This design was run with a modified .lib file in place of the original IHP SG13G2 PDK's. Gate delays, capacitances and power were changed (see the excerpt below), so these are not the results of the original IHP SG13G2. The PDK's .lef, .gds and wire RC files are unchanged.

### config.mk
export PLATFORM = ihp-sg13g2
export DESIGN_NAME = delay_timer_bank
export DESIGN_NICKNAME = d
export VERILOG_FILES = /design/src/rtl/delay_timer_bank.sv
export SDC_FILE = /design/constraint.sdc
export NUM_CORES = 1
export LEC_CHECK = 0
export BUFFER_PORTS_ARGS = -buffer_cell sg13g2_buf_2
export CAP_MARGIN = 0
export CORE_AREA = 20 20 240 243
export CTS_CLUSTER_SIZE = 7
export DETAILED_ROUTE_END_ITERATION = 7
export DIE_AREA = 0 0 260 263
export LIB_FILES = /design/modified/sg13g2_stdcell_typ_1p20V_25C.lib
export PLACE_DENSITY_LB_ADDON = 0.1
export REMOVE_ABC_BUFFERS = 1
export SLEW_MARGIN = 20
export SYNTH_ARGS = -nofsm -noshare
export SYNTH_HDL_FRONTEND = slang
export SYNTH_SLANG_ARGS = --single-unit
### constraint.sdc
create_clock -name clk -period 2.3 [get_ports clk]
set_input_delay 0.46 -clock clk [delete_from_list [all_inputs] [get_ports clk]]
set_output_delay 0.46 -clock clk [all_outputs]
set_load 0.01 [all_outputs]
### src/rtl/delay_timer_bank.sv
// delay_timer_bank: CH independent one-shot/periodic down-counter timers sharing period select, pause and bgState.
// Latency: expiry P clocks after the accepting edge (plus one per paused cycle); tick is a registered 1-cycle pulse.
// No backpressure; define DELAY_STATE_GATE_EN to accept starts only while bgState==ARM_STATE.
module delay_timer_bank #(
  parameter int              CH            = 4,
  parameter int              W             = 26,
  parameter logic [W-1:0]    DEFAULT_DELAY = W'(20_000_000),
  parameter logic [2:0]      ARM_STATE     = 3'd2
) (
  input  logic          clk,
  input  logic          resetN,
  input  logic [CH-1:0] start,
  input  logic [CH-1:0] stop,
  input  logic [CH-1:0] periodic,
  input  logic          use_load,
  input  logic [W-1:0]  load_val,
  input  logic          pause,
  input  logic [2:0]    bgState,
  output logic [CH-1:0] dout,
  output logic [CH-1:0] tick,
  output logic [CH-1:0] busy
);

  typedef enum logic [1:0] {
    ST_IDLE = 2'd0,
    ST_RUN  = 2'd1,
    ST_DONE = 2'd2
  } state_e;

  localparam logic [W-1:0] ONE = {{(W-1){1'b0}}, 1'b1};

  logic [W-1:0]  p_raw;
  logic [W-1:0]  p_eff;
  logic [CH-1:0] start_acc;

  // A zero period would never expire; it behaves as a one-clock delay.
  assign p_raw = use_load ? load_val : DEFAULT_DELAY;
  assign p_eff = (p_raw == '0) ? ONE : p_raw;

`ifdef DELAY_STATE_GATE_EN
  assign start_acc = (bgState == ARM_STATE) ? start : '0;
`else
  logic unused_gate;
  assign unused_gate = ^{bgState, ARM_STATE};
  assign start_acc   = start;
`endif

  for (genvar g = 0; g < CH; g++) begin : g_ch
    state_e       state_q, state_d;
    logic [W-1:0] cnt_q, cnt_d;
    logic [W-1:0] per_q, per_d;
    logic         mode_q, mode_d;
    logic         tick_q, tick_d;

    always_ff @(posedge clk or negedge resetN) begin
      if (!resetN) begin
        state_q <= ST_IDLE;
        cnt_q   <= '0;
        per_q   <= '0;
        mode_q  <= 1'b0;
        tick_q  <= 1'b0;
      end else begin
        state_q <= state_d;
        cnt_q   <= cnt_d;
        per_q   <= per_d;
        mode_q  <= mode_d;
        tick_q  <= tick_d;
      end
    end

    always_comb begin
      state_d = state_q;
      cnt_d   = cnt_q;
      per_d   = per_q;
      mode_d  = mode_q;
      tick_d  = 1'b0;

      case (state_q)
        ST_IDLE: begin
          cnt_d = '0;
        end
        ST_RUN: begin
          if (!pause) begin
            if (cnt_q <= ONE) begin
              tick_d = 1'b1;
              if (mode_q) begin
                cnt_d = per_q;
              end else begin
                state_d = ST_DONE;
                cnt_d   = '0;
              end
            end else begin
              cnt_d = cnt_q - ONE;
            end
          end
        end
        ST_DONE: begin
          cnt_d = '0;
        end
        default: begin
          state_d = ST_IDLE;
          cnt_d   = '0;
        end
      endcase

      // Priority: stop over start over expiry; neither start nor stop emits a tick.
      if (start_acc[g]) begin
        state_d = ST_RUN;
        cnt_d   = p_eff;
        per_d   = p_eff;
        mode_d  = periodic[g];
        tick_d  = 1'b0;
      end

      if (stop[g]) begin
        state_d = ST_IDLE;
        cnt_d   = '0;
        tick_d  = 1'b0;
      end
    end

    assign busy[g] = (state_q == ST_RUN);
    assign dout[g] = (state_q == ST_DONE);
    assign tick[g] = tick_q;
  end

endmodule

### ihp-sg13g2_excerpts/config.mk
# From ihp-sg13g2/config.mk (excerpt)
# The design's config.mk overrides what is set with ?=.
export DONT_USE_CELLS += \
sg13g2_lgcp_1 \
sg13g2_sighold \
sg13g2_slgcp_1 \
sg13g2_dfrbp_2
export IO_PLACER_V ?= Metal2
export IO_PLACER_H ?= Metal3
export MIN_ROUTING_LAYER    ?= Metal2
export MAX_ROUTING_LAYER    ?= Metal5
### ihp-sg13g2_excerpts/tech.lef
# From ihp-sg13g2/lef/sg13g2_tech.lef (excerpt)
LAYER Metal2
  TYPE ROUTING ;
  DIRECTION VERTICAL ;
  PITCH 0.48 ;
  WIDTH 0.20 ;
END Metal2
LAYER Metal3
  TYPE ROUTING ;
  DIRECTION HORIZONTAL ;
  PITCH 0.42 ;
  WIDTH 0.20 ;
END Metal3
LAYER Metal4
  TYPE ROUTING ;
  DIRECTION VERTICAL ;
  PITCH 0.48 ;
  WIDTH 0.20 ;
END Metal4
LAYER Metal5
  TYPE ROUTING ;
  DIRECTION HORIZONTAL ;
  PITCH 0.42 ;
  WIDTH 0.20 ;
END Metal5
# From ihp-sg13g2/lef/sg13g2_stdcell.lef (excerpt)
SITE CoreSite
  CLASS CORE ;
  SIZE 0.48 BY 3.78 ;
END CoreSite
### ihp-sg13g2_excerpts/setRC.tcl
# From ihp-sg13g2/setRC.tcl (excerpt)
# kohm/um and pF/um, for estimates until the routed wires are extracted.
set_layer_rc -layer Metal2 -resistance 2.53519E-03 -capacitance 1.69121E-04
set_layer_rc -layer Metal3 -resistance 1.54329E-03 -capacitance 1.82832E-04
set_layer_rc -layer Metal4 -resistance 6.31424E-04 -capacitance 1.66454E-04
set_layer_rc -layer Metal5 -resistance 6.84051E-04 -capacitance 8.57431E-05
set_wire_rc -signal -resistance 2.07259E-03 -capacitance 1.73072E-04
set_wire_rc -clock -resistance 2.48603E-03 -capacitance 1.44812E-04
### ihp-sg13g2_excerpts/modified/cells.lib
/* modified .lib (not the original values) */
/* An excerpt, not the whole library; the values are the modified ones that the flow read. It holds,
   for a selection of cell families, the type with the most instances after synthesis of the first
   run. Some cells of the worst setup path after synthesis of the first run are included. Some of
   that path's arcs have their delay table, with only the index points near the path's slews and
   loads. Where several tables fit an arc's edges, the slowest sets its delay; tables that set no
   delay on this path are left out. The other tables are samples, cut to their first index points.
   Everything else is left out. */
/* /design/modified/sg13g2_stdcell_typ_1p20V_25C.lib (modified) */
library (sg13g2_stdcell_typ_1p20V_25C) {
  delay_model : table_lookup;
  capacitive_load_unit (1,pf);
  leakage_power_unit : "1pW";
  time_unit : "1ns";
  voltage_unit : "1V";
  nom_voltage : 1.2;
  power_lut_template (POWER_7x7ds1) {
    variable_1 : input_transition_time;
    variable_2 : total_output_net_capacitance;
  }
  lu_table_template (TIMING_DELAY_7x7ds1) {
    variable_1 : input_net_transition;
    variable_2 : total_output_net_capacitance;
  }
  power_lut_template (passive_POWER_7x1ds1) {
    variable_1 : input_transition_time;
  }
  cell (sg13g2_a21oi_1) {
    area : 9.072;
    cell_leakage_power : 56.0937;
    pin (Y) {
      direction : "output";
      function : "!((A1*A2)+B1)";
    }
    pin (A1) {
      direction : "input";
      capacitance : 0.00331531;
    }
    pin (A2) {
      direction : "input";
      capacitance : 0.00335444;
    }
    pin (B1) {
      direction : "input";
      capacitance : 0.00316612;
    }
  }
  cell (sg13g2_a22oi_1) {
    area : 10.8486;
    pin (Y) {
      direction : "output";
      function : "!((A1*A2)+(B1*B2))";
      timing () {
        related_pin : "B2";
        timing_sense : negative_unate;
        timing_type : combinational;
        when : "(A1 * !A2)";
        cell_fall (TIMING_DELAY_7x7ds1) {
          index_1 ("0.0966, 0.174");
          index_2 ("0.001, 0.0234");
          values ( \
            "0.0598503, 0.170419", \
            "0.0741788, 0.206527" \
          );
        }
      }
    }
    pin (A1) {
      direction : "input";
      capacitance : 0.00341397;
    }
    pin (A2) {
      direction : "input";
      capacitance : 0.00340526;
    }
    pin (B1) {
      direction : "input";
      capacitance : 0.00334166;
    }
    pin (B2) {
      direction : "input";
      capacitance : 0.00331693;
    }
  }
  cell (sg13g2_and2_1) {
    area : 9.072;
    cell_leakage_power : 64.6767;
    pin (X) {
      direction : "output";
      function : "(A*B)";
      timing () {
        related_pin : "A";
        timing_sense : positive_unate;
        timing_type : combinational;
        cell_rise (TIMING_DELAY_7x7ds1) {
          index_1 ("0.0186, 0.0966, 0.174");
          index_2 ("0.001, 0.0234, 0.039");
          values ( \
            "0.101435, 0.206675, 0.273541", \
            "0.150685, 0.257415, 0.324164", \
            "0.183005, 0.290998, 0.358093" \
          );
        }
      }
    }
    pin (A) {
      direction : "input";
      capacitance : 0.00236458;
    }
    pin (B) {
      direction : "input";
      capacitance : 0.00235859;
    }
  }
  cell (sg13g2_buf_1) {
    area : 7.2576;
    cell_leakage_power : 67.2934;
    pin (X) {
      direction : "output";
      function : "A";
      timing () {
        related_pin : "A";
        timing_sense : positive_unate;
        timing_type : combinational;
        cell_rise (TIMING_DELAY_7x7ds1) {
          index_1 ("0.0186, 0.0966, 0.174");
          index_2 ("0.001, 0.0234");
          values ( \
            "0.054671, 0.126847", \
            "0.0912717, 0.164151", \
            "0.114167, 0.187857" \
          );
        }
      }
    }
    pin (A) {
      direction : "input";
      capacitance : 0.00208232;
    }
  }
  cell (sg13g2_dfrbpq_1) {
    area : 48.9888;
    cell_leakage_power : 296.099;
    pin (Q) {
      direction : "output";
      function : "IQ";
      timing () {
        related_pin : "CLK";
        timing_sense : non_unate;
        timing_type : rising_edge;
        cell_rise (TIMING_DELAY_7x7ds1) {
          index_1 ("0.0186, 0.0966");
          index_2 ("0.001, 0.0234, 0.039");
          values ( \
            "0.14537, 0.206047, 0.246331", \
            "0.180311, 0.241523, 0.281915" \
          );
        }
      }
    }
    pin (CLK) {
      direction : "input";
      capacitance : 0.00379446;
      internal_power () {
        rise_power (passive_POWER_7x1ds1) {
          index_1 ("0.0186, 0.0966, 0.174");
          values ( \
            "0.00905838, 0.00874161, 0.00876326" \
          );
        }
      }
    }
    pin (D) {
      direction : "input";
      capacitance : 0.00194488;
    }
    pin (RESET_B) {
      direction : "input";
      capacitance : 0.00696872;
    }
    ff (IQ,IQN) {
      clear : "RESET_B'";
      clocked_on : "CLK";
      next_state : "D";
    }
  }
  cell (sg13g2_inv_1) {
    area : 5.4432;
    cell_leakage_power : 34.6518;
    pin (Y) {
      direction : "output";
      function : "!(A)";
      timing () {
        related_pin : "A";
        timing_sense : negative_unate;
        timing_type : combinational;
        cell_rise (TIMING_DELAY_7x7ds1) {
          index_1 ("0.0186, 0.0966");
          index_2 ("0.001, 0.0234, 0.039");
          values ( \
            "0.0259115, 0.10697, 0.161453", \
            "0.0501901, 0.160498, 0.217151" \
          );
        }
      }
    }
    pin (A) {
      direction : "input";
      capacitance : 0.00272408;
    }
  }
  cell (sg13g2_mux2_1) {
    area : 18.144;
    cell_leakage_power : 100.999;
    pin (X) {
      direction : "output";
      function : "(!S*A0)+(S*A1)";
      timing () {
        related_pin : "A0";
        timing_sense : positive_unate;
        timing_type : combinational;
        cell_rise (TIMING_DELAY_7x7ds1) {
          index_1 ("0.0186, 0.0966, 0.174");
          index_2 ("0.001, 0.0234");
          values ( \
            "0.0715415, 0.135491", \
            "0.103701, 0.167952", \
            "0.125585, 0.190644" \
          );
        }
      }
      internal_power () {
        related_pin : "S";
        rise_power (POWER_7x7ds1) {
          index_1 ("0.0186, 0.0966");
          index_2 ("0.001, 0.0234, 0.039");
          values ( \
            "0.0084414, 0.00879535, 0.00882093", \
            "0.00835645, 0.00869246, 0.00874677" \
          );
        }
      }
    }
    pin (A0) {
      direction : "input";
      capacitance : 0.00269713;
    }
    pin (A1) {
      direction : "input";
      capacitance : 0.00279807;
    }
    pin (S) {
      direction : "input";
      capacitance : 0.0048988;
    }
  }
  cell (sg13g2_nand2_1) {
    area : 7.2576;
    cell_leakage_power : 52.8096;
    pin (Y) {
      direction : "output";
      function : "!(A*B)";
    }
    pin (A) {
      direction : "input";
      capacitance : 0.00265506;
    }
    pin (B) {
      direction : "input";
      capacitance : 0.00273987;
    }
  }
  cell (sg13g2_nand3b_1) {
    area : 12.7008;
    pin (Y) {
      direction : "output";
      function : "!(!A_N*B*C)";
      timing () {
        related_pin : "B";
        timing_sense : negative_unate;
        timing_type : combinational;
        cell_fall (TIMING_DELAY_7x7ds1) {
          index_1 ("0.174, 0.3294");
          index_2 ("0.001, 0.0234");
          values ( \
            "0.12252, 0.3213", \
            "0.151609, 0.3884" \
          );
        }
      }
    }
    pin (A_N) {
      direction : "input";
      capacitance : 0.00204476;
    }
    pin (B) {
      direction : "input";
      capacitance : 0.00273524;
    }
    pin (C) {
      direction : "input";
      capacitance : 0.00275065;
    }
  }
  cell (sg13g2_nor2_1) {
    area : 7.2576;
    cell_leakage_power : 48.0956;
    pin (Y) {
      direction : "output";
      function : "!(A+B)";
    }
    pin (A) {
      direction : "input";
      capacitance : 0.00383126;
    }
    pin (B) {
      direction : "input";
      capacitance : 0.00367802;
    }
  }
  cell (sg13g2_nor2b_1) {
    area : 9.072;
    pin (Y) {
      direction : "output";
      function : "!(A+!B_N)";
      timing () {
        related_pin : "B_N";
        timing_sense : positive_unate;
        timing_type : combinational;
        cell_rise (TIMING_DELAY_7x7ds1) {
          index_1 ("0.0186, 0.0966");
          index_2 ("0.001, 0.0234, 0.039");
          values ( \
            "0.09202, 0.260095, 0.375032", \
            "0.134949, 0.303341, 0.418632" \
          );
        }
      }
    }
    pin (A) {
      direction : "input";
      capacitance : 0.00368358;
    }
    pin (B_N) {
      direction : "input";
      capacitance : 0.00285507;
    }
  }
  cell (sg13g2_o21ai_1) {
    area : 9.072;
    cell_leakage_power : 60.7872;
    pin (Y) {
      direction : "output";
      function : "!((A1+A2)*B1)";
      timing () {
        related_pin : "A1";
        timing_sense : negative_unate;
        timing_type : combinational;
        cell_rise (TIMING_DELAY_7x7ds1) {
          index_1 ("0.0186, 0.0966");
          index_2 ("0.001, 0.0234");
          values ( \
            "0.0995938, 0.333204", \
            "0.142069, 0.381488" \
          );
        }
      }
      internal_power () {
        related_pin : "B1";
        rise_power (POWER_7x7ds1) {
          index_1 ("0.0186, 0.0966, 0.174");
          index_2 ("0.001, 0.0234");
          values ( \
            "0.0014327, 0.00186716", \
            "0.00130295, 0.00166749", \
            "0.00142839, 0.00154511" \
          );
        }
      }
    }
    pin (A1) {
      direction : "input";
      capacitance : 0.0034727;
    }
    pin (A2) {
      direction : "input";
      capacitance : 0.00344082;
    }
    pin (B1) {
      direction : "input";
      capacitance : 0.00330592;
    }
  }
  cell (sg13g2_or2_1) {
    area : 9.072;
    cell_leakage_power : 97.6607;
    pin (X) {
      direction : "output";
      function : "(A+B)";
      timing () {
        related_pin : "A";
        timing_sense : positive_unate;
        timing_type : combinational;
        cell_rise (TIMING_DELAY_7x7ds1) {
          index_1 ("0.0186, 0.0966, 0.174");
          index_2 ("0.001, 0.0234");
          values ( \
            "0.049039, 0.106437", \
            "0.0813714, 0.139224", \
            "0.102222, 0.160832" \
          );
        }
      }
    }
    pin (A) {
      direction : "input";
      capacitance : 0.00313531;
    }
    pin (B) {
      direction : "input";
      capacitance : 0.00291734;
    }
  }
  cell (sg13g2_xnor2_1) {
    area : 14.5152;
    cell_leakage_power : 122.703;
    pin (Y) {
      direction : "output";
      function : "!(A^B)";
      timing () {
        related_pin : "A";
        timing_sense : non_unate;
        timing_type : combinational;
        cell_rise (TIMING_DELAY_7x7ds1) {
          index_1 ("0.0186, 0.0966");
          index_2 ("0.001, 0.0234, 0.039");
          values ( \
            "0.0587478, 0.201328, 0.298455", \
            "0.0884928, 0.23607, 0.333589" \
          );
        }
      }
    }
    pin (A) {
      direction : "input";
      capacitance : 0.00607153;
    }
    pin (B) {
      direction : "input";
      capacitance : 0.00549537;
    }
  }
}
# results with the modified .lib
Word-level counts from Yosys, hierarchy flattened
Cells that the tools add are included.

Add/sub/neg operators: 4. Equal/unequal tests: 24. Magnitude comparators: 4. Reductions and logical operators: 13. Mux-type cells: 70.

Operators by type and width (number): 26-bit 2-to-1 mux (26); 26-bit by 1-bit <= comparator with 1-bit output, second input constant (4); 26-bit by 1-bit subtractor with 26-bit output, second input constant (4); 2-bit 2-to-1 mux (20); 4-bit != test, second input constant (8); 26-bit zero test (1); 1-bit 2-to-1 mux (20); 4-bit by 3-bit != test with 1-bit output, second input constant (4); 2-bit one-hot mux with 2 select lines (4); 4-bit AND reduction (4); 3-bit by 1-bit != test with 1-bit output, second input constant (4); 2-bit by 1-bit equality test with 1-bit output, second input constant (4); 2-bit equality test, second input constant (4); 2-bit zero test (4); 2-bit OR reduction (4).

Input bits: 45. Register bits: 224. Output and inout bits: 12. Word-level logic and storage cells: 135.

Longest topological paths before layout
Gate-level depths: netlist of the first run.

Word-level depth: 6. Gate-level depth with buffers: 11. Depth with buffers taken out: 6.

Least setup slack after synthesis of the first run
Ideal clock, no wire load.

Kind: in2reg. Start: in use_load. End: reg g_ch[2].cnt_q[0]. Setup time: 109 ps. Setup slack: 564 ps. Buffers on the path: 2. Required time: 2191 ps. Arrival time: 1627 ps. Cell stages on the path: 8. Cell sequence: buf_1 nor2b_1 nand3b_1 nor4_1 a22oi_1 buf_1 o21ai_1 a21o_1.

Longest elaborated chain between the ends: 5.

RTL lines: start: declaration (line 15) `input logic use_load,`; 26-bit 2-to-1 mux * (line 37) `assign p_raw = use_load ? load_val : DEFAULT_DELAY;`; 26-bit zero test (line 38) `assign p_eff = (p_raw == '0) ? ONE : p_raw;`; 26-bit 2-to-1 mux * (line 38); 26-bit 2-to-1 mux * (line 107) `if (start_acc[g]) begin`; 26-bit 2-to-1 mux * (line 115) `if (stop[g]) begin`; end signal: assignment (line 64) `cnt_q <= cnt_d;`; end: declaration (line 50) `logic [W-1:0] cnt_q, cnt_d;`.

Every way passes the cells marked *; elsewhere a longest branch is shown, timed or not. A chain may end at the register's enable or synchronous reset.

Worst setup path in the final report of the first run
Start: reg g_ch[1].cnt_q[16]. End: reg g_ch[1].cnt_q[20].

Longest elaborated chain between the ends: 6. Elaborated cells between the ends (all ways): 7. Classes of those cells: add/sub: 1; order compare: 1; mux: 5.

RTL lines: start: declaration (line 50); start signal: assignment (line 64); 26-bit by 1-bit subtractor with 26-bit output or 26-bit by 1-bit <= comparator with 1-bit output (tied branches) (line 93, 84); 26-bit 2-to-1 mux * (line 84) `if (cnt_q <= ONE) begin`; 26-bit 2-to-1 mux * (line 83) `if (!pause) begin`; 26-bit 2-to-1 mux * (line 78) `case (state_q)`; 26-bit 2-to-1 mux * (line 107); 26-bit 2-to-1 mux * (line 115).

Every way passes the cells marked *; elsewhere a longest branch is shown, timed or not. The select of a mux whose other input is x is not followed.

Use of the excerpt's cells after synthesis of the first run
Cells by type: dfrbpq_1 (number 224, area 10973.5 µm²); o21ai_1 (number 139, area 1261.0 µm²); buf_1 (number 130, area 943.5 µm²); a21oi_1 (number 116, area 1052.4 µm²); nand2_1 (number 102, area 740.3 µm²); nor2_1 (number 87, area 631.4 µm²); mux2_1 (number 76, area 1378.9 µm²); a22oi_1 (number 74, area 802.8 µm²); and2_1 (number 58, area 526.2 µm²); inv_1 (number 42, area 228.6 µm²); xnor2_1 (number 34, area 493.5 µm²); nor2b_1 (number 34, area 308.4 µm²); or2_1 (number 13, area 117.9 µm²); nand3b_1 (number 7, area 88.9 µm²); other types (20) (number 296, area 3403.8 µm²); total (number 1432, area 22951.2 µm²).

Slew, load and delay along the worst setup path after synthesis of the first run
Ideal clock, no wire load.

Kind: in2reg. Arrival at the input port: 0.4600 ns.

Arc by arc: buf_1 (timing arc A->X, transitions rise->rise, input slew 0.0000 ns, fanout 7, load capacitance 0.0168 pF, cell delay 0.0968 ns); nor2b_1 (timing arc B_N->Y, transitions rise->rise, input slew 0.0850 ns, fanout 6, load capacitance 0.0202 pF, cell delay 0.2732 ns); nand3b_1 (timing arc B->Y, transitions rise->fall, input slew 0.2335 ns, fanout 1, load capacitance 0.0034 pF, cell delay 0.1570 ns); nor4_1 (timing arc D->Y, transitions fall->rise, input slew 0.1024 ns, fanout 1, load capacitance 0.0034 pF, cell delay 0.1613 ns); a22oi_1 (timing arc B2->Y, transitions rise->fall, input slew 0.1636 ns, fanout 1, load capacitance 0.0021 pF, cell delay 0.0783 ns); buf_1 (timing arc A->X, transitions fall->fall, input slew 0.0684 ns, fanout 8, load capacitance 0.0240 pF, cell delay 0.1443 ns); o21ai_1 (timing arc A1->Y, transitions fall->rise, input slew 0.0903 ns, fanout 1, load capacitance 0.0030 pF, cell delay 0.1596 ns); a21o_1 (timing arc B1->X, transitions rise->rise, input slew 0.1191 ns, fanout 1, load capacitance 0.0019 pF, cell delay 0.0960 ns).

Arrival time: 1.6266 ns. Required time: 2.1907 ns. Setup slack: 0.5641 ns.

# results with the modified .lib
==> metrics list, run 1 <==
- Inserted Clock Buffers: between 40 and 50
- Most instantiated flip-flop cell in the synthesis netlist: dfrbpq_1
- Final routed wire length divided by cell count: approximately 35 um
- CTS clk-pin slew, worst paths: approximately 30 ps
- Post-Syn Area: around 0.023 mm^2
- Detailed placement HPWL: 41,900 um
- Detailed routing placed a total of approximately 2200 um of wire on Metal4.
- Max-fanout violation count: 0
- Detailed routing placed a total of around 24,000 um of wire on Metal3.
* DRT Metal2 WL: between 20,000 and 30,000 um
- For this run, the top clock speed supported by timing is between 400 and 500 MHz.
- For this run, design rule violations remaining after detail routing come to 0.
- Number of clock sinks: 224
* Post-placement setup slack: around 150 ps
* Final RePlAce weighted congestion: 0.490
- Count leader, synth: dfrbpq_1
* Count of cells along the worst hold path: 1
- Root buf cell: buf_8
- H-tree depth: 3
- Bufs on Longest Clock Path: 3
- Dividing the synthesized area by the synthesized cell count gives between 15 and 20 um^2.
* Slack of the worst reg-to-reg path: between 100 and 150 ps
- Entering global routing, the biggest net connects 9 pins.
- Run status: finished, final reports clean
* Skew final: just under 9 ps
- Input and output buffers added on the ports amount to 53.
- The worst setup path is captured at a flip-flop.
- The commonest cells after synthesis are dfrbpq_1, o21ai_1, buf_1.
- Count of nets after finishing: 1,638
- The routed design has between 50,000 and 60,000 um of wire.
* Max-slew violation count: 0
- The number of hold buffers added after CTS was 0.
* Maximum fanout along the worst path: 7
- Drt first pass iters: 5
- The floorplan step defined a core boundary enclosing between 0.04 and 0.05 mm^2.
* GRT Resource Usage Total: 0.105
* Area growth from synthesis to final layout: 11.7%
- TritonCTS built the clock tree.
* Via count of the first global-routing pass: between 10,000 and 15,000
- Number of max-cap violations: 0
- For this run, the register share of the synthesized area comes to 0.478.
- Combined area of the multi-input logic cells: roughly 0.011 mm^2
- The count of endpoints failing hold in the final timing report is 0.
- Setup violations remaining at the end of the flow were counted as 0.
- Die span in x: about 260 um
- After layout, the minimum clock period comes to around 2200 ps.
* Clock latency of the later-clocked register in the worst-skew pair: about 330 ps
- The flow inserted 0 tap cells.
* Leakage: about 720 nW
- After detailed routing, the number of vias per cell comes to between 6 and 7.
- At the pin with the least slew margin, the transition time is roughly 530 ps.
* Cell types occupying the most area after synthesis: dfrbpq_1, mux2_1, o21ai_1
- 0 antenna diodes ended up in the layout.
- Power comes to ~9.8 mW.
- Filler instances: roughly 2,700
- STA classifies the critical path startpoint as a flip-flop.
- Relative slew margins: 0.787
- The worst register-to-register path begins at g_ch[1].cnt_q[16].
* Period utilization: 0.938
- The path with the worst hold slack has its endpoint at g_ch[2].per_q[5].
- The first global-routing pass estimated about 82,000 um of wire.
- For this run, the share of the core covered by cells in the final layout is 0.532.
- The number of different library cells used by synthesis comes to 34.
- The worst hold path begins at g_ch[2].per_q[5].
- The synthesized design contains between 200 and 250 register bits.
- In the post-route analysis, the smallest setup slack over all paths is about 140 ps.
- Warnings, synthesis: 1
- After global routing the overflow that remains totals 0.
* Floorplan die area: 0.0684 mm^2
- In this run the worst hold path is classified as reg -> reg.
- The endpoint identified for the worst register-to-register timing path is g_ch[1].cnt_q[20].
- Total area of sequential cells: about 0.011 mm^2
* Class of the most critical setup path: reg -> reg
- For the worst flop-to-flop path, the logic depth is 6.
* Share of final-layout standard cells stronger than drive strength 1: 0.0937
- Dominant cell type by area after synthesis: dfrbpq_1
- The first routing iteration left roughly 700 violations.
- Initial core utilization: 0.476
* IR drop worst, VDD: between 6000 and 7000 uV
- The floorplan has 58 rows.
* Proportion of netlist area held by the largest area contributor: 0.478
* Post-route ant nets: 0
- Total via count after detailed routing: 11,100
- In this run the power density over the cells is 382 mW/mm^2.
* Data required time at the worst endpoint: 2500 ps
* Arrival @ worst endpoint: about 2400 ps
* Y dimension of the die: approximately 260 um
* Ports: between 50 and 60
- Setup repair after global routing missed its margin: false
* Number of instances in the synthesized netlist: ~1,400
* Number of antenna violations at the first check in global routing: 0
[worst max-delay path: stages (launching register included)]
cell	delay, ps
dfrbpq_1	190
nor4_1	410
nand4_1	400
nor4_2	340
and4_2	510
nand2_1	110
nand3_1	70
[metal layers]
layer   global-route usage  vias to the layer above  part of all wire
Metal1                   -                     5511                 -
Metal2               0.266                     5301              0.52
Metal3               0.164                      293              0.44
Metal4             0.00172                        4             0.040
Metal5                   0                        -           0.00093
[worst max-delay path by stage]
stage | endpoint | depth (start not counted) | startpoint | slack, ps
after detailed placement | g_ch[1].cnt_q[10] | 6 | g_ch[1].cnt_q[16] | 150
after CTS | g_ch[1].cnt_q[13] | 6 | g_ch[1].cnt_q[16] | 130
after global routing | g_ch[3].cnt_q[16] | 8 | g_ch[3].cnt_q[16] | 50
final | g_ch[1].cnt_q[20] | 6 | g_ch[1].cnt_q[16] | 140
after global placement | g_ch[1].cnt_q[10] | 6 | g_ch[1].cnt_q[16] | 200
after floorplan | g_ch[0].cnt_q[22] | 6 | g_ch[0].cnt_q[11] | -400
[layout by cell type (no fill, tap or decap), types with 7 or more instances in the layout]
| cell type | instances |
|---|---|
| a21o_1 | 25 |
| a21oi_1 | 116 |
| a221oi_1 | 25 |
| a22oi_1 | 74 |
| and2_1 | 58 |
| and3_1 | 22 |
| buf_1 | 180 |
| buf_16 | 32 |
| buf_2 | 85 |
| buf_8 | 13 |
| dfrbpq_1 | 224 |
| inv_1 | 42 |
| mux2_1 | 76 |
| nand2_1 | 102 |
| nand2b_1 | 28 |
| nand3_1 | 36 |
| nand3b_1 | 7 |
| nand4_1 | 13 |
| nor2_1 | 87 |
| nor2b_1 | 34 |
| nor3_1 | 48 |
| nor4_1 | 24 |
| nor4_2 | 7 |
| o21ai_1 | 139 |
| or2_1 | 13 |
| xnor2_1 | 34 |
| xor2_1 | 17 |
[cells by family after synthesis]
group,after synthesis,share of synthesized area
buffers and inverters,197,0.0627
xor gates and xnor gates,51,0.0323
muxes,76,0.0601
AOI/OAI and AO/OA,379,0.165
and+or+nand+nor,505,0.201
DFF,224,0.478
[layout make-up]
cell class	instances	share of cell area
multi-input combinational	1011	0.411
timing repair buffer	273	0.0870
sequential	224	0.428
clock buffer	41	0.0649
inverter	42	0.00892
[power breakdown]
group | switching [mW] | internal, mW
logic | 0.698 | 0.404
clock network | 1.34 | 2.67
registers | 0.145 | 4.54
total | 2.18 | 7.61
[through the flow]
step | TNS (ps) | cells | instance area [um^2] | hold slack [ps]
after detailed placement | 0 | 1550 | 24000 | 287
after global routing | 0 | 1591 | 25600 | 273
after floorplan | -6300 | 1277 | 21700 | 276
after CTS | 0 | 1591 | 25600 | 290
final | 0 | 1591 | 25600 | 292
after global placement | 0 | 1550 | 24000 | 285
[state kept, by name, indices dropped and copies added (netlist names)]
| register | count |
|---|---|
| g_ch.state_q | 8 |
| g_ch.mode_q | 4 |
| g_ch.per_q | 104 |
| g_ch.tick_q | 4 |
| g_ch.cnt_q | 104 |
[repair_timing]
| action | CTS | global route |
|---|---|---|
| setup endpoints to repair | 0 | 4 |
| setup buffers | 0 | 0 |
| resized for setup | 0 | 1 |
(Power assumes the default switching activity.)
==> run 2, diff against run 1 <==
--- a/config.mk
+++ b/config.mk
@@ -11,8 +11,9 @@
 export CTS_CLUSTER_SIZE = 7
 export DETAILED_ROUTE_END_ITERATION = 7
 export DIE_AREA = 0 0 260 263
+export GPL_ROUTABILITY_DRIVEN = 0
 export LIB_FILES = /design/modified/sg13g2_stdcell_typ_1p20V_25C.lib
-export PLACE_DENSITY_LB_ADDON = 0.1
+export PLACE_DENSITY = 0.66
 export REMOVE_ABC_BUFFERS = 1
 export SLEW_MARGIN = 20
 export SYNTH_ARGS = -nofsm -noshare
# results with the modified .lib
==> run 2 against run 1 <==
Largest cell class unchanged. Critical path type unchanged. Die area did not move. Clock skew down 0.99 ps. Global-route usage shrank 0.42 points. Largest power group unchanged.
==> metrics list, run 2 (synthesis gave the netlist of run 1 again) <==
* Via count normalized by instance count: 7.04 (+0.77%)
* CTS clk-pin slew, worst paths: 30 ps (about the same)
- The slack of the critical path was 212 ps (+69.8 ps).
- Core ar.: 0.0482 mm^2 (unchanged)
* Global route overflow: 0 (unchanged)
* Detailed Route WL: 52,800 um (-4.1%)
* Max-slew violation count: 0 (unchanged)
- H-tree depth: 3 (unchanged)
- The detailed-placement wirelength estimate is 40,500 um (-3.3%).
- The full die area was 0.0684 mm^2 (unchanged).
* Count of nets after finishing: 1,640 (+0.12%)
- Drt first pass iters: 5 (unchanged)
* Registers with the highest flip-flop counts: g_ch.cnt_q: 104 flops, g_ch.per_q: 104 flops, g_ch.state_q: 8 flops
* Global-route wire length before repair: 79,600 um (-3.1%)
* Final Util: 0.530 (-0.00177)
- Data required time at the worst endpoint: 2500 ps (about the same)
- Slew of the pin with the lowest slew margin: 528 ps (-6.21 ps)
- The arrival time of data at the critical path endpoint is 2290 ps (-60 ps).
* Run status: finished, final reports clean
- The total Metal4 wirelength after detailed routing is 2540 um (+15%).
* Slack of the worst reg-to-reg path: 210 ps (+70 ps)
* Leakage: 719 nW (+0.52%)
* CTS tree: built
- Setup repair after global routing left no endpoint under its margin.
* Number of port buffers: 53 (unchanged)
* Hold_buf cts: 0 (unchanged)
- Number of max-cap violations: 0 (unchanged)
* Bufs on Longest Clock Path: 3 (unchanged)
* Share of final-layout standard cells stronger than drive strength 1: 0.0778 (-0.0158)
- The final worst-path cycle share was 0.908 (-0.0303).
* Largest net degree at the start of global routing: 9 (unchanged)
* Inserted Clock Buffers: 41 (unchanged)
- The average wire per standard cell came to 33.2 um (-4.3%).
- The setup clock skew after layout came to 7.73 ps (-0.989 ps).
* Register-to-Register Path Depth: 8 (+2)
- Max-fanout violation count: 0 (unchanged)
- STA classifies the critical path endpoint as a flip-flop.
- Post-route ant nets: 0 (unchanged)
* Count of cells along the worst hold path: 1 (unchanged)
- Total via count after detailed routing: 11,200 (+0.90%)
* Top achievable clock speed: 479 MHz (+3.3%)
* Drt first-iter violations: 856 (+24%)
- Ratio of total power to cell area: 382 mW/mm^2 (about the same)
- Commonest non-fill, non-tap cells in the layout: dfrbpq_1, buf_1, o21ai_1, a21oi_1, nand2_1
- The critical path in this run is classified as reg -> reg.
* Most common cell after layout, fill and taps aside: dfrbpq_1
* Filler instances: 2,672 (-1.5%)
- Count of antenna diodes in the layout: 0 (unchanged)
- The setup TNS after final layout is 0 ps (unchanged).
- WL Metal3: 23,600 um (-3.2%)
* Via count of the first global-routing pass: 11,200 (+0.51%)
* Initial core utilization: 0.476 (unchanged)
- Relative slew margins: 0.789 (+0.00248)
- DRT Metal2 WL: 26,700 um (-6.2%)
- Startpoint class of the critical path: flip-flop
* GRT Resource Usage Total: 0.101 (-0.00421)
- The time the worst path needs with I/O delays and setup is 2090 ps (-69.8 ps).
* Maximum fanout along the worst path: 7 (unchanged)
- The number of rows created at floorplan is 58 (unchanged).
- The number of well taps is 0 (unchanged).
- The count of endpoints failing hold in the final timing report is 0 (unchanged).
* Ports: 57 (unchanged)
* Setup-violating endpoint count in the final report: 0 (unchanged)
- Root buf cell: buf_8
- Post CTS Setup Buffer Count: 0 (unchanged)
* Post-placement setup slack: 233 ps (+78.5 ps)
- The worst-skew pair later-pin latency was 330 ps (about the same).
- IR drop worst, VDD: 6200 uV (-10%)
* Number of antenna violations at the first check in global routing: 0 (unchanged)
- The residual DRC count came to 0 (unchanged).
- The clock sink count was 224 (unchanged).
- Hold/Removal Path Class: reg -> reg
- Post-CTS Resized: 0 (unchanged)
- The die extent in x came to 260 um (unchanged).
- Area growth from synthesis to final layout: 11.3%
- The total power consumption of the routed design came to 9.77 mW (-0.27%).
* Y dimension of the die: 263 um (unchanged)
[run 2: final timing paths]
| kind | startpoint | endpoint |
|---|---|---|
| worst max-delay path | g_ch[0].cnt_q[15] | g_ch[0].cnt_q[0] |
| worst min-delay path | g_ch[1].per_q[14] | g_ch[1].per_q[14] |
| worst max register to register | g_ch[0].cnt_q[15] | g_ch[0].cnt_q[0] |
| worst min register to register | g_ch[1].per_q[14] | g_ch[1].per_q[14] |
| max in group asynchronous | resetN | g_ch[1].cnt_q[3] |
| min in group asynchronous | resetN | g_ch[2].mode_q |
[run 2: where the power goes]
part | internal [mW] | total [mW] | switching [mW]
clock | 2.67 | 3.99 | 1.32
sequential | 4.54 | 4.68 | 0.142
combinational | 0.401 | 1.10 | 0.698
total | 7.61 | 9.77 | 2.16
[run 2: layout make-up]
type	count	area [um^2]	share of cell area
inverter	42	229	0.00895
multi-input combinational	1011	10500	0.413
timing repair buffer	275	2150	0.0840
clock buffer	41	1660	0.0651
sequential	224	11000	0.429
[run 2: metrics by stage]
| stage | std cells | instance area (um^2) | hold slack [ps] |
|---|---|---|---|
| detailed placement | 1552 | 23900 | 286 |
| floorplan | 1277 | 21700 | 276 |
| finish | 1593 | 25600 | 291 |
| CTS | 1593 | 25600 | 289 |
| global route | 1593 | 25600 | 278 |
| global placement | 1552 | 23900 | 284 |
[run 2: layer usage]
metal | GRT usage | vias up | share of wire
Metal5 | 0 | - | 0
Metal4 | 0.00453 | 0 | 0.048
Metal3 | 0.160 | 362 | 0.45
Metal2 | 0.249 | 5321 | 0.51
Metal1 | - | 5526 | -
[run 2: worst max-delay path, cell delays in order, from the launching register on]
cell and delay, ps:
dfrbpq_1 220, nor4_2 320, nand3b_1 310, nand3b_1 340
buf_1 240, buf_1 180, mux2_1 140, o21ai_1 130
o21ai_1 90
